### src/rtl/instr_pkg.sv
// Shared definitions for the instruction fetch stage: word geometry, the opcode field,
// the default halt opcode and the fetch state encoding.
package instr_pkg;

    localparam int WORD_W     = 32;
    localparam int OPCODE_MSB = 31;
    localparam int OPCODE_LSB = 27;

    localparam logic [OPCODE_MSB-OPCODE_LSB:0] HALT_OPCODE = 5'b00110;

    typedef enum logic [1:0] {
        FS_WAIT   = 2'd0,
        FS_RUN    = 2'd1,
        FS_HALTED = 2'd2,
        FS_FAULT  = 2'd3
    } fetch_state_t;

endpackage : instr_pkg

### src/rtl/instruction_fetch.sv
// Instruction fetch: owns the PC, reads a combinational word-addressed memory and holds one
// word for decode behind a valid/ready handshake. Define FETCH_HALT_DETECT_EN to stop on HALT_OPCODE.
module instruction_fetch
    import instr_pkg::*;
#(
    parameter int unsigned              MEM_DEPTH   = 31,
    parameter int unsigned              START_WAIT  = 1,
    parameter logic [WORD_W-1:0]        RESET_PC    = '0,
    parameter logic [OPCODE_MSB-OPCODE_LSB:0] HALT_OPCODE = instr_pkg::HALT_OPCODE
) (
    input  logic              clock,
    input  logic              reset,
    output logic [WORD_W-1:0] instruction_address,
    input  logic [WORD_W-1:0] instruction_data_input,
    input  logic              decode_ready,
    input  logic              redirect_valid,
    input  logic [WORD_W-1:0] redirect_target,
    output logic              instruction_valid,
    output logic [WORD_W-1:0] instruction_register,
    output logic [WORD_W-1:0] instruction_pc,
    output logic              fetch_halted,
    output logic              fetch_fault
);

`ifdef FETCH_HALT_DETECT_EN
    localparam bit HALT_EN = 1'b1;
`else
    localparam bit HALT_EN = 1'b0;
`endif

    localparam logic [WORD_W-1:0] DEPTH_W = WORD_W'(MEM_DEPTH);
    localparam logic [WORD_W-1:0] WAIT_W  = WORD_W'(START_WAIT);

    fetch_state_t      state, state_next;
    logic [WORD_W-1:0] pc, pc_next;
    logic [WORD_W-1:0] wait_count, wait_next;
    logic              valid_next;
    logic              capture;
    logic              transfer;
    logic              load_ok;
    logic              halt_hit;

    assign instruction_address = pc;
    assign transfer = instruction_valid & decode_ready;
    assign load_ok  = !instruction_valid | decode_ready;
    assign halt_hit = HALT_EN &&
                      (instruction_data_input[OPCODE_MSB:OPCODE_LSB] == HALT_OPCODE);

    // NOTE: every output of this block gets a default first, so no path leaves one unassigned
    // and no latch can be inferred.
    always_comb begin
        state_next = state;
        pc_next    = pc;
        wait_next  = wait_count;
        valid_next = instruction_valid;
        capture    = 1'b0;
        unique case (state)
            FS_WAIT: begin
                if (transfer) valid_next = 1'b0;
                wait_next = wait_count + 1'b1;
                if ((wait_count + 1'b1) >= WAIT_W) state_next = FS_RUN;
            end
            FS_RUN: begin
                if (redirect_valid) begin
                    pc_next    = redirect_target;
                    valid_next = 1'b0;
                end else if (load_ok) begin
                    if (pc >= DEPTH_W) begin
                        valid_next = 1'b0;
                        state_next = FS_FAULT;
                    end else begin
                        capture    = 1'b1;
                        valid_next = 1'b1;
                        pc_next    = pc + 1'b1;
                        if (halt_hit) state_next = FS_HALTED;
                    end
                end
            end
            FS_HALTED: begin
                // A redirect both flushes the held word and restarts fetching.
                if (redirect_valid) begin
                    pc_next    = redirect_target;
                    valid_next = 1'b0;
                    state_next = FS_RUN;
                end else if (transfer) begin
                    valid_next = 1'b0;
                end
            end
            FS_FAULT: begin
                if (transfer) valid_next = 1'b0;
            end
            default: state_next = FS_FAULT;
        endcase
    end

    // NOTE: sequential state uses non-blocking assignments so every register samples
    // pre-edge values regardless of statement order.
    always_ff @(posedge clock or posedge reset) begin
        if (reset) begin
            state                <= FS_WAIT;
            pc                   <= RESET_PC;
            wait_count           <= '0;
            instruction_valid    <= 1'b0;
            instruction_register <= '0;
            instruction_pc       <= '0;
        end else begin
            state             <= state_next;
            pc                <= pc_next;
            wait_count        <= wait_next;
            instruction_valid <= valid_next;
            if (capture) begin
                instruction_register <= instruction_data_input;
                instruction_pc       <= pc;
            end
        end
    end

`ifdef FETCH_HALT_DETECT_EN
    assign fetch_halted = (state == FS_HALTED);
`else
    assign fetch_halted = 1'b0;
`endif
    assign fetch_fault = (state == FS_FAULT);

endmodule : instruction_fetch

### config.mk
export PLATFORM = asap7
export DESIGN_NAME = instruction_fetch
export DESIGN_NICKNAME = d
export VERILOG_FILES = /design/src/rtl/instr_pkg.sv /design/src/rtl/instruction_fetch.sv
export SDC_FILE = /design/constraint.sdc
export NUM_CORES = 1
export LEC_CHECK = 0
export BUFFER_PORTS_ARGS = -buffer_cell BUFx3_ASAP7_75t_R
export CAP_MARGIN = 20
export CORE_ASPECT_RATIO = 0.75
export CORE_MARGIN = 1
export CORE_UTILIZATION = 37
export CORNER = WC
export DETAILED_ROUTE_END_ITERATION = 6
export HOLD_SLACK_MARGIN = 10.0
export PLACE_DENSITY = 0.7
export SYNTH_ARGS = -nofsm -noshare
export SYNTH_HDL_FRONTEND = slang
export SYNTH_SLANG_ARGS = --single-unit
### constraint.sdc
# times in ps, capacitances in fF
create_clock -name clock -period 1730 [get_ports clock]
set_input_delay 346 -clock clock [delete_from_list [all_inputs] [get_ports clock]]
set_output_delay 346 -clock clock [all_outputs]
set_load 1 [all_outputs]
# Word-level counts from Yosys, hierarchy flattened
# Cells that the tools add are included.
# totals
out_inout_bits	99
regBits	131
wordCells	49
# classes
bitwise	2
magnitude_cmp	2
n_eq_ne	10
n_reduce_logical	7
addsub	2
n_mux	20
# op_table
cell	count
2-to-1 mux 32 bit	4
adder 32 x 1 -> 32 bit, second input constant	2
case mux 32 bit (2 select lines)	1
greater-or-equal comparator 32 x 1 -> 1 bit, second input constant	1
greater-or-equal comparator 32 x 5 -> 1 bit, second input constant	1
2-to-1 mux 2 bit	5
inequality test 2 bit, second input constant	5
2-to-1 mux 1 bit	8
inequality test 3 bit, second input constant	2
case mux 2 bit (3 select lines)	1
AND reduction 6 bit	1
== test 2 bit, second input constant	2
AND reduction 4 bit	1
case mux 1 bit (3 select lines)	1
nonzero test 3 bit	1
== test 2 x 1 -> 1 bit, second input constant	1
logical NOT 2 bit	1
nonzero test 2 bit	1
OR reduction 2 bit	1
AND 1 bit	1
logical NOT 1 bit	1
OR 1 bit	1

# Logic depth before layout (Yosys ltp)
# Gate-level depths: netlist (run 1).
# logic_depth
depth_word	5
ltp_mapped	8
mapped_depth_nobuf	7

# Worst setup path before layout (run 1)
# Ideal clock, no wire load.
# synth_timing
path_type	input port to flip-flop
start	input decode_ready
end	register instruction_pc[10]
n_path_buf	2
setup_ps	14.4
cell_stages	6
t_required_ps	1715.6
slack_ps	1114.3
arrival_time_ps	601.3
cell_sequence	NOR2x1 -> INVx1 -> AND4x1 -> BUFx2 -> BUFx2 -> NOR2x1
# synth_via
elab_chain_cells	4
# synth_rtl
item	line_no	source
start: declaration	instruction_fetch.sv:15	input logic decode_ready,
OR 1 bit	instruction_fetch.sv:45	assign load_ok = !instruction_valid | decode_ready;
2-to-1 mux 1 bit	instruction_fetch.sv:67	end else if (load_ok) begin
2-to-1 mux 1 bit	instruction_fetch.sv:64	if (redirect_valid) begin
2-to-1 mux 1 bit	instruction_fetch.sv:57	unique case (state)
end signal: assignment	instruction_fetch.sv:113	instruction_pc <= pc;
end: declaration	instruction_fetch.sv:20	output logic [WORD_W-1:0] instruction_pc,
# Every way passes these cells.
# A chain may end at the register's enable or synchronous reset.

# Worst setup path after layout (run 1)
# layout_timing
start	register state[0]
end	output fetch_fault
# layout_via
elab_chain_cells	1
# layout_rtl
item	line_no	source
start: declaration	instruction_fetch.sv:34	fetch_state_t state, state_next;
start signal: assignment	instruction_fetch.sv:107	state <= state_next;
== test 2 bit	instruction_fetch.sv:123	assign fetch_fault = (state == FS_FAULT);
end: declaration	instruction_fetch.sv:22	output logic fetch_fault
# Every way passes these cells.

==> flow_metrics.tcl, run 1 <==
set metrics [dict create \
    clock_buffer_count_from_cts 17 \
    port_buffers 165 \
    post-route-worst-setup-slack_ps 1019 \
    detailroute.via_count 6500 \
    cts-resized-gates 0 \
    vdd.ir_drop.worst_mv 0.5051 \
    drcViolationCount 0 \
    gp_congestion 0.5492 \
    status "complete, no violations" \
    clk_pin_slew_ps 26 \
    max_cap_viol_count 0 \
    ioPinCount 167 \
    tritoncts_clock_tree "built" \
    timing_worst_slew_pin_value_ps 242.9 \
    skew_ps 10.55 \
    fin_worst_hold_slack_ps 86.61 \
    synth_top_cell_by_area "DFFASRHQNx1" \
    placed_area_sq_um 112.4 \
    clock_sinks 131 \
    area_used_by_sequential_logic_in_the_layout_sq_um 49.66 \
    cp_data_arrival_time_ps 365 \
    detailed_place_hpwl_mm 1.360 \
    cts.hold.buffers_added 0 \
    die_area_sq_um 313.5 \
    detail_route.first_pass.iterations 2 \
    wirelength_mm 1.884 \
    die_w_um 20.11 \
    detail_route.iter0.violations 190 \
    syn-instance-count 605 \
    cellPowerDensity_mw_per_mm2 1053 \
    ant_nets 0 \
    synth_area_per_cell_sq_um 0.1505 \
    multi_input_area_sq_um 34.50 \
    grt_pass1_vias 5872 \
    detail_route.wl_per_cell_um 1.869 \
    timing.setup.critical_path_class "reg2out" \
    hold_viol 0 \
    worst_setup_slack_before_clock_tree_synthesis_ps 998.8 \
    syn_warnings 1 \
    cts_buffer_depth 2 \
    static-leakage-power_nw 1465 \
    period_share_pct 41.08 \
    reg2reg_depth 7 \
    synth_seq_cells 131 \
    asyncSetResetFlopFracSynth_pct 100.0 \
    min-delay-start "instruction_pc[19]$_DFFE_PP0P_" \
    overflow 0 \
    viasPerCell 6.448 \
    hold_path.class "reg2reg" \
    worst_skew_pair.late_latency_ps 126 \
    grt_util_all_layers_pct 7.357 \
    end_kind "output port" \
    fillCellCount 1267 \
    num_rows 50 \
    die_height_um 15.59 \
    yosysMostFrequentCell "DFFASRHQNx1" \
    layout_nets 963 \
    place.detailed.instances 976 \
    crit_path_max_fanout 13 \
    placeableCoreArea_sq_um 243.5 \
    critical_path.startpoint_type "flop" \
    tns_ps 0 \
    synth_top_cell_area_share_pct 54.54 \
    final_max_slew_viol_count 0 \
    drive_above_1_share_pct 38.22 \
    htree_num_levels 4 \
    synth.top_cells.by_area "DFFASRHQNx1 (55%), OA21x2 (5.9%), INVx1 (5.2%)" \
    count_of_different_cell_masters_after_synthesis 28 \
    proportion_of_synthesized_chip_area_in_sequential_cells_pct 54.54 \
    fin_area_sq_um 119.1 \
    global_route_wire_length_before_repair_mm 2.973 \
    post_cts_repair_setup_buffers 0 \
    r2r_end "instruction_address[29]$_DFFE_PP0P_" \
    max_freq_ghz 1.407 \
    r2r_setup_slack_ps 1088 \
    setup-violations-final 0 \
    hold-path-cell-count 1 \
    cp-startpoint "state[0]$_DFFE_PP0P_" \
    reg2reg_from "instruction_address[0]$_DFFE_PP0P_" \
    initial_core_util_pct 37.40 \
    synthTopCellsByCount "DFFASRHQNx1 (131), INVx1 (108), OA21x2 (53)" \
    rsz0062_at_grt "false" \
    syn-cell-area_sq_um 91.05 \
    finalCriticalPeriod_ps 710.7 \
    timing.critical_path.required_ps 1384 \
    area_delta_synth_final_pct 30.78 \
    min_delay_worst_endpoint "instruction_pc[19]$_DFFE_PP0P_" \
    pin_count_of_the_biggest_net_entering_global_routing 75 \
    n_antenna_cell 0 \
    final_cells 1008 \
    synth_top_flop_cell "DFFASRHQNx1" \
    slew_headroom_pct 24.08 \
    root_buffer "BUFx4" \
]
## worst max-delay path by stage
stage                                                 endpoint  slack, ps  depth (start not counted)
after floorplan             instruction_address[0]$_DFFE_PP0P_        761                          1
final                                              fetch_fault       1019                          2
after CTS                                          fetch_fault       1012                          2
after global routing                               fetch_fault        995                          2
after detailed placement  instruction_register[26]$_DFFE_PP0P_        999                          6
after global placement     instruction_register[9]$_DFFE_PP0P_       1003                          6
## report_power, final
group                    switching, mW  internal, mW
Combinational                  0.00428       0.00284
Clock                           0.0358        0.0376
Sequential     0.000000000000000000684        0.0434
Total                           0.0400        0.0838
## placed cells by master (no fill, tap or decap), drive strengths merged, types with 6 or more instances in the layout
cell | Yosys | layout
NAND2 | 13 | 13
OA21 | 53 | 53
OA22 | 10 | 10
INV | 108 | 116
OR2 | 42 | 42
TIEHI | 1 | 131
XNOR2 | 9 | 9
OR3 | 29 | 29
AO21 | 29 | 29
AND4 | 6 | 6
XOR2 | 19 | 19
AND3 | 19 | 19
AND2 | 7 | 7
CKINVDC | 0 | 7
BUF | 28 | 186
OR5 | 7 | 7
DFFASRHQN | 131 | 131
AND5 | 6 | 6
OR4 | 18 | 18
NOR2 | 44 | 44
OAI21 | 7 | 7
## stage by stage
step	utilization [%]	total power, mW
after detailed placement	46.17	0.05293
after global placement	46.17	0.05292
final	48.90	0.1253
after floorplan	-	0.04961
after global routing	48.90	0.1298
after CTS	48.90	0.1265
## per-layer routing
layer	vias to the layer above	routed length [um]	track usage (%)
M6	0	0	0
M2	3547	788	18.14
M4	95	195	3.012
M7	-	0	0
M5	0	75	2.458
M3	442	824	12.90
M1	2416	-	-
## area by class of cell
class | count | area share, %
tie | 132 | 4.849
timing repair buffer | 169 | 12.44
sequential | 131 | 41.70
tap | 100 | 2.449
inverter | 108 | 4.004
clock buffer | 17 | 2.828
multi-input combinational | 336 | 28.97
clock inverter | 15 | 2.755
## kinds of logic (layout without fill, tap and decap cells)
group	Yosys count	in the layout	share of synthesized area [%]
AO/OA/AOI/OAI	117	117	13.80
XOR/XNOR	28	28	4.932
flip-flops	131	131	54.54
buffers and inverters	136	309	7.478
other	2	132	0.09608
AND/OR/NAND/NOR	191	191	19.15
## worst max-delay path: stages, from the launching register on
cell and delay [ps]:
DFFASRHQNx1 152, NOR2x1 46, BUFx3 40
## sequential cells by signal, summed over array words and instances, names as in the netlist
register	flops
wait_count	32
instruction_valid	1
instruction_address	32
instruction_pc	32
instruction_register	32
state	2
No activity file was read; power rests on OpenSTA's default activity.
==> run 2: changes to the inputs <==
Clock period 1730 ps to 706 ps, I/O delays scaled along.
==> run 2 against run 1 <==
Against the previous run: wire length increased by 3.2%; clock power increased by 140%; setup slack worse by 940 ps; non-clock buffer count grew 6; register-to-register slack worse by 1000 ps; worst hold slack got worse by 41 ps; critical endpoint is now instruction_address[29]$_DFFE_PP0P_; highest routed layer unchanged; core utilization is 0.14 points lower; first-iteration DRC count down 44%; combinational power is 130% higher.
==> flow_metrics.tcl, run 2 (synthesis gave the netlist of run 1 again) <==
set metrics [dict create \
    status "complete, no violations" \
    netSwitchingPower_mw 0.09115 \
    grt.busiest_layer "M2" \
    seqPwrFrac_pct 35.3 \
    fin_worst_hold_slack_ps 45.55 \
    timing.critical_path.slowest_cell_delay_ps 116 \
    use_m3_pct 13.29 \
    detail_route.wl_per_cell_um 1.917 \
    skew_ps 9.056 \
    worst_skew_pair.late_latency_ps 125 \
    detailed_place_hpwl_mm 1.396 \
    power_frac_comb_pct 6.2 \
    cellPowerDensity_mw_per_mm2 2549 \
    period_share_pct 88.62 \
    htree_num_levels 4 \
    ioPinCount 167 \
    drcViolationCount 0 \
    detail_route.iter0.violations 107 \
    clock_sinks 131 \
    critical_path.startpoint_type "flop" \
    gp_congestion 0.5630 \
    rsz0062_at_grt "false" \
    kind_of_cell_adding_the_most_delay_to_the_critical_path "simple AND/OR/NAND/NOR gates" \
    detailroute.via_count 6506 \
    fillCellCount 1219 \
    reg2reg_depth 7 \
    critical-path-slowest-cell "DFFASRHQNx1" \
    pin_count_of_the_biggest_net_entering_global_routing 66 \
    timing.setup.critical_path_class "reg2reg" \
    overflow 0 \
    p_int_mw 0.2100 \
    num_rows 50 \
    end_kind "flop" \
    cp_data_arrival_time_ps 738 \
    vdd.ir_drop.worst_mv 1.293 \
    timing_worst_slew_pin_value_ps 218.1 \
    hold_viol 0 \
    grt_util_all_layers_pct 7.675 \
    netSwitchingFraction_pct 30.12 \
    global_route_wire_length_before_repair_mm 3.101 \
    layout.cells.most_common "BUFx3" \
    die_area_sq_um 313.5 \
    ant_nets 0 \
    r2r_end "instruction_address[29]$_DFFE_PP0P_" \
    setup-violations-final 0 \
    clock_buffer_count_from_cts 17 \
    share_clk_of_total_power_pct 58.6 \
    final_max_slew_viol_count 0 \
    global_route.usage.m4_pct 3.160 \
    path_common_cell "OR5x1" \
    path_buf_inv 0 \
    hold_path.class "in2async" \
    tns_ps 0 \
    reg2reg_from "instruction_address[2]$_DFFE_PP0P_" \
    r2r_setup_slack_ps 80 \
    cts-resized-gates 0 \
    cp_cell_sequence "OR5x1, OR4x1, OR4x1, OR5x1, OR5x1, OA21x2, OA22x2" \
    finalCriticalPeriod_ps 625.7 \
    initial_core_util_pct 37.40 \
    grtUsagem2_pct 19.35 \
    crit_path_max_fanout 5 \
    max_cap_viol_count 0 \
    placeableCoreArea_sq_um 243.5 \
    timing.critical_path.required_ps 818 \
    detail_route.first_pass.iterations 4 \
    cts_buffer_depth 2 \
    n_antenna_cell 0 \
    drive_above_1_share_pct 38.62 \
    die_height_um 15.59 \
    max_freq_ghz 1.598 \
    grt_pass1_vias 5921 \
    slew_headroom_pct 31.86 \
    post_cts_repair_setup_buffers 0 \
    layout_nets 969 \
    area_delta_synth_final_pct 30.39 \
    cts.hold.buffers_added 0 \
    root_buffer "BUFx4" \
    clk_pin_slew_ps 25 \
    wirelength_mm 1.944 \
    port_buffers 165 \
    static-leakage-power_nw 1475 \
    total_power_mw 0.3026 \
    viasPerCell 6.416 \
    die_w_um 20.11 \
    commonest_cells_after_routing_fill_and_taps_aside "BUFx3 (166), DFFASRHQNx1 (131), TIEHIx1 (131)" \
    tritoncts_clock_tree "built" \
]
run 2: changes by cell type in the layout (fill, tap and decap cells not counted), sizes merged:
| cell | previous run | this run |
|---|---|---|
| BUF | 186 | 194 |
| INV | 116 | 118 |
| CKINVDC | 7 | 3 |
run 2: cell type report:
class	instances	area [sq um]	share of cell area, %
clock buffers	19	3.747	3.156
clock inverters	13	2.056	1.732
inverters	108	4.782	4.028
multi-input cells	336	34.50	29.06
flip-flops and latches	131	49.66	41.83
well taps	100	2.916	2.456
tie cells	132	5.774	4.863
repair buffers	175	15.29	12.88
run 2: how the worst max path moves through the flow:
stage | cells past startpoint | slack (ps) | startpoint | endpoint
after floorplan | 7 | 115 | instruction_address[4]$_DFFE_PP0P_ | instruction_address[29]$_DFFE_PP0P_
after global placement | 7 | 101 | instruction_address[2]$_DFFE_PP0P_ | instruction_address[29]$_DFFE_PP0P_
after detailed placement | 7 | 95 | instruction_address[2]$_DFFE_PP0P_ | instruction_address[29]$_DFFE_PP0P_
after CTS | 7 | 87 | instruction_address[2]$_DFFE_PP0P_ | instruction_address[29]$_DFFE_PP0P_
after global routing | 7 | 72 | instruction_address[2]$_DFFE_PP0P_ | instruction_address[29]$_DFFE_PP0P_
final | 7 | 80 | instruction_address[2]$_DFFE_PP0P_ | instruction_address[29]$_DFFE_PP0P_
run 2: power groups by stage:
stage	registers [mW]	logic, mW	clock network [mW]
after floorplan	0.110	0.0103	0
after detailed placement	0.109	0.0186	0
after global routing	0.107	0.0201	0.186
after CTS	0.107	0.0187	0.180
after global placement	0.109	0.0185	0
final	0.107	0.0187	0.177
run 2: metrics by stage:
| stage | utilization [%] | std cells | worst slack, ps | instance area (sq um) |
|---|---|---|---|---|
| CTS | 48.76 | 1014 | 86.50 | 118.7 |
| global placement | 46.38 | 982 | 100.5 | 112.9 |
| floorplan | - | 735 | 114.7 | 96.75 |
| detailed placement | 46.38 | 982 | 94.65 | 112.9 |
| finish | 48.76 | 1014 | 80.35 | 118.7 |
| global route | 48.76 | 1014 | 71.60 | 118.7 |
run 2: per-layer routing:
layer	vias to the layer above	part of all wire (%)	wire, um
M6	0	0	0
M5	0	3.7	72
M2	3550	43	828
M7	-	0	0
M1	2428	-	-
M4	98	11	220
M3	430	42	823
==> run 3: changes to the inputs <==
Settings changed: REMOVE_ABC_BUFFERS set to 1.
==> run 3 against run 2 <==
Against the previous run: setup slack improved by 2.5 ps; clock-buffer cell count shrank 2; global-route usage decreased by 0.20 points; wire length down 0.98%; register-to-register slack gained 2 ps; design area rose by 0.36%; largest cell class unchanged.
==> flow_metrics.tcl, run 3 (synthesis gave the netlist of run 1 again) <==
set metrics [dict create \
    overflow 0 \
    detailroute.via_count 6461 \
    final_max_slew_viol_count 0 \
    max_freq_ghz 1.605 \
    layout_nets 969 \
    timing.setup.critical_path_class "reg2reg" \
    critical_path.startpoint_type "flop" \
    global_route_wire_length_before_repair_mm 3.024 \
    cts.hold.buffers_added 0 \
    period_share_pct 88.27 \
    timing.critical_path.required_ps 820 \
    ant_nets 0 \
    fillCellCount 1266 \
    finalCriticalPeriod_ps 623.2 \
    die_area_sq_um 313.5 \
    pin_count_of_the_biggest_net_entering_global_routing 60 \
    n_antenna_cell 0 \
    min_delay_worst_endpoint "instruction_register[28]$_DFFE_PP0P_" \
    setup-violations-final 0 \
    gp_congestion 0.5516 \
    num_rows 50 \
    kind_of_cell_adding_the_most_delay_to_the_critical_path "simple AND/OR/NAND/NOR gates" \
    final_cells 1014 \
    path_buf_inv 0 \
    hold_viol 0 \
    placeableCoreArea_sq_um 243.5 \
    layout.cells.most_common "BUFx3" \
    area_delta_synth_final_pct 30.86 \
    fin_area_sq_um 119.1 \
    clock_sinks 131 \
    htree_num_levels 4 \
    detail_route.first_pass.iterations 4 \
    min-delay-start "instruction_data_input[28]" \
    port_buffers 165 \
    reg2reg_from "instruction_address[2]$_DFFE_PP0P_" \
    slew_headroom_pct 29.30 \
    viasPerCell 6.372 \
    worst_skew_pair.late_latency_ps 126 \
    die_height_um 15.59 \
    cts_buffer_depth 2 \
    detail_route.iter0.violations 119 \
    end_kind "flop" \
    commonest_cells_after_routing_fill_and_taps_aside "BUFx3 (165), DFFASRHQNx1 (131), TIEHIx1 (131)" \
    cts-resized-gates 0 \
    drcViolationCount 0 \
    hold_path.class "in2reg" \
    vdd.ir_drop.worst_mv 1.127 \
    clk_pin_slew_ps 26 \
    hold-path-cell-count 2 \
    cellPowerDensity_mw_per_mm2 2564 \
    ioPinCount 167 \
    tritoncts_clock_tree "built" \
    grt_util_all_layers_pct 7.472 \
    cp_cell_sequence "OR5x1, OR4x1, OR4x1, OR5x1, OR5x1, OA21x2, OA22x2" \
    clock_buffer_count_from_cts 17 \
    r2r_end "instruction_address[29]$_DFFE_PP0P_" \
    detailed_place_hpwl_mm 1.410 \
    status "complete, no violations" \
    rsz0062_at_grt "false" \
    place.detailed.instances 982 \
    detail_route.wl_per_cell_um 1.898 \
    max_cap_viol_count 0 \
    wirelength_mm 1.925 \
    reg2reg_depth 7 \
    timing_worst_slew_pin_value_ps 226.3 \
    static-leakage-power_nw 1476 \
    path_common_cell "OR5x1" \
    grt_pass1_vias 5935 \
    initial_core_util_pct 37.40 \
    cp_data_arrival_time_ps 737 \
    placed_area_sq_um 112.9 \
    total_power_mw 0.3056 \
    timing.critical_path.slowest_cell_delay_ps 115 \
    r2r_setup_slack_ps 83 \
    drive_above_1_share_pct 38.62 \
    root_buffer "BUFx4" \
    critical-path-slowest-cell "DFFASRHQNx1" \
    skew_ps 10.36 \
    post_cts_repair_setup_buffers 0 \
    die_w_um 20.11 \
    crit_path_max_fanout 5 \
]
[run 3: changes by cell type in the layout (fill, tap and decap cells not counted), sizes merged]
cell / previous run / this run
BUF: 194 / 192
CKINVDC: 3 / 5
[run 3: stage by stage]
step	TNS (ps)	hold slack (ps)	worst slack (ps)	util, %
6_report	0	45.34	82.82	48.93
5_1_grt	0	36.32	70.50	48.93
4_1_cts	0	43.66	90.51	48.93
3_5_place_dp	0	87.42	97.78	46.37
3_3_place_gp	0	87.68	107.1	46.37
2_1_floorplan	-14284	84.17	-144.9	-
[run 3: layer usage]
metal  up-vias  global-route usage [%]  wire [um]  share of wire (%)
M1        2428                       -          -                  -
M2        3570                   19.00        844                 44
M3         371                   13.00        826                 43
M4          92                   2.641        179                9.3
M5           0                   2.419         75                3.9
M6           0                       0          0                  0
M7           -                       0          0                  0
[run 3: worst max path at each step]
stage	from	endpoint	slack [ps]	cells past startpoint
final	instruction_address[2]$_DFFE_PP0P_	instruction_address[29]$_DFFE_PP0P_	83	7
after global routing	instruction_address[2]$_DFFE_PP0P_	instruction_address[29]$_DFFE_PP0P_	70	7
after floorplan	instruction_address[8]$_DFFE_PP0P_	instruction_register[0]$_DFFE_PP0P_	-145	6
after CTS	instruction_address[2]$_DFFE_PP0P_	instruction_address[29]$_DFFE_PP0P_	91	7
after detailed placement	instruction_address[2]$_DFFE_PP0P_	instruction_address[29]$_DFFE_PP0P_	98	7
after global placement	instruction_address[2]$_DFFE_PP0P_	instruction_address[29]$_DFFE_PP0P_	107	7
[run 3: report_power, final]
part / internal [mW] / switching, mW / leakage, nW / total (mW)
Sequential: 0.106 / 0.00000000000000000123 / 277 / 0.107
Clock: 0.0923 / 0.0878 / 104 / 0.180
Combinational: 0.00706 / 0.0106 / 1090 / 0.0188
Total: 0.206 / 0.0984 / 1480 / 0.306
[run 3: cell type report]
cell class / count / area [sq um] / area share (%)
Clock inverter: 15 / 2.887 / 2.423
Tie cell: 132 / 5.774 / 4.846
Inverter: 108 / 4.768 / 4.001
Tap cell: 100 / 2.916 / 2.447
Multi-Input combinational cell: 336 / 34.50 / 28.95
Clock buffer: 17 / 3.368 / 2.827
Timing Repair Buffer: 175 / 15.28 / 12.82
Sequential cell: 131 / 49.66 / 41.68
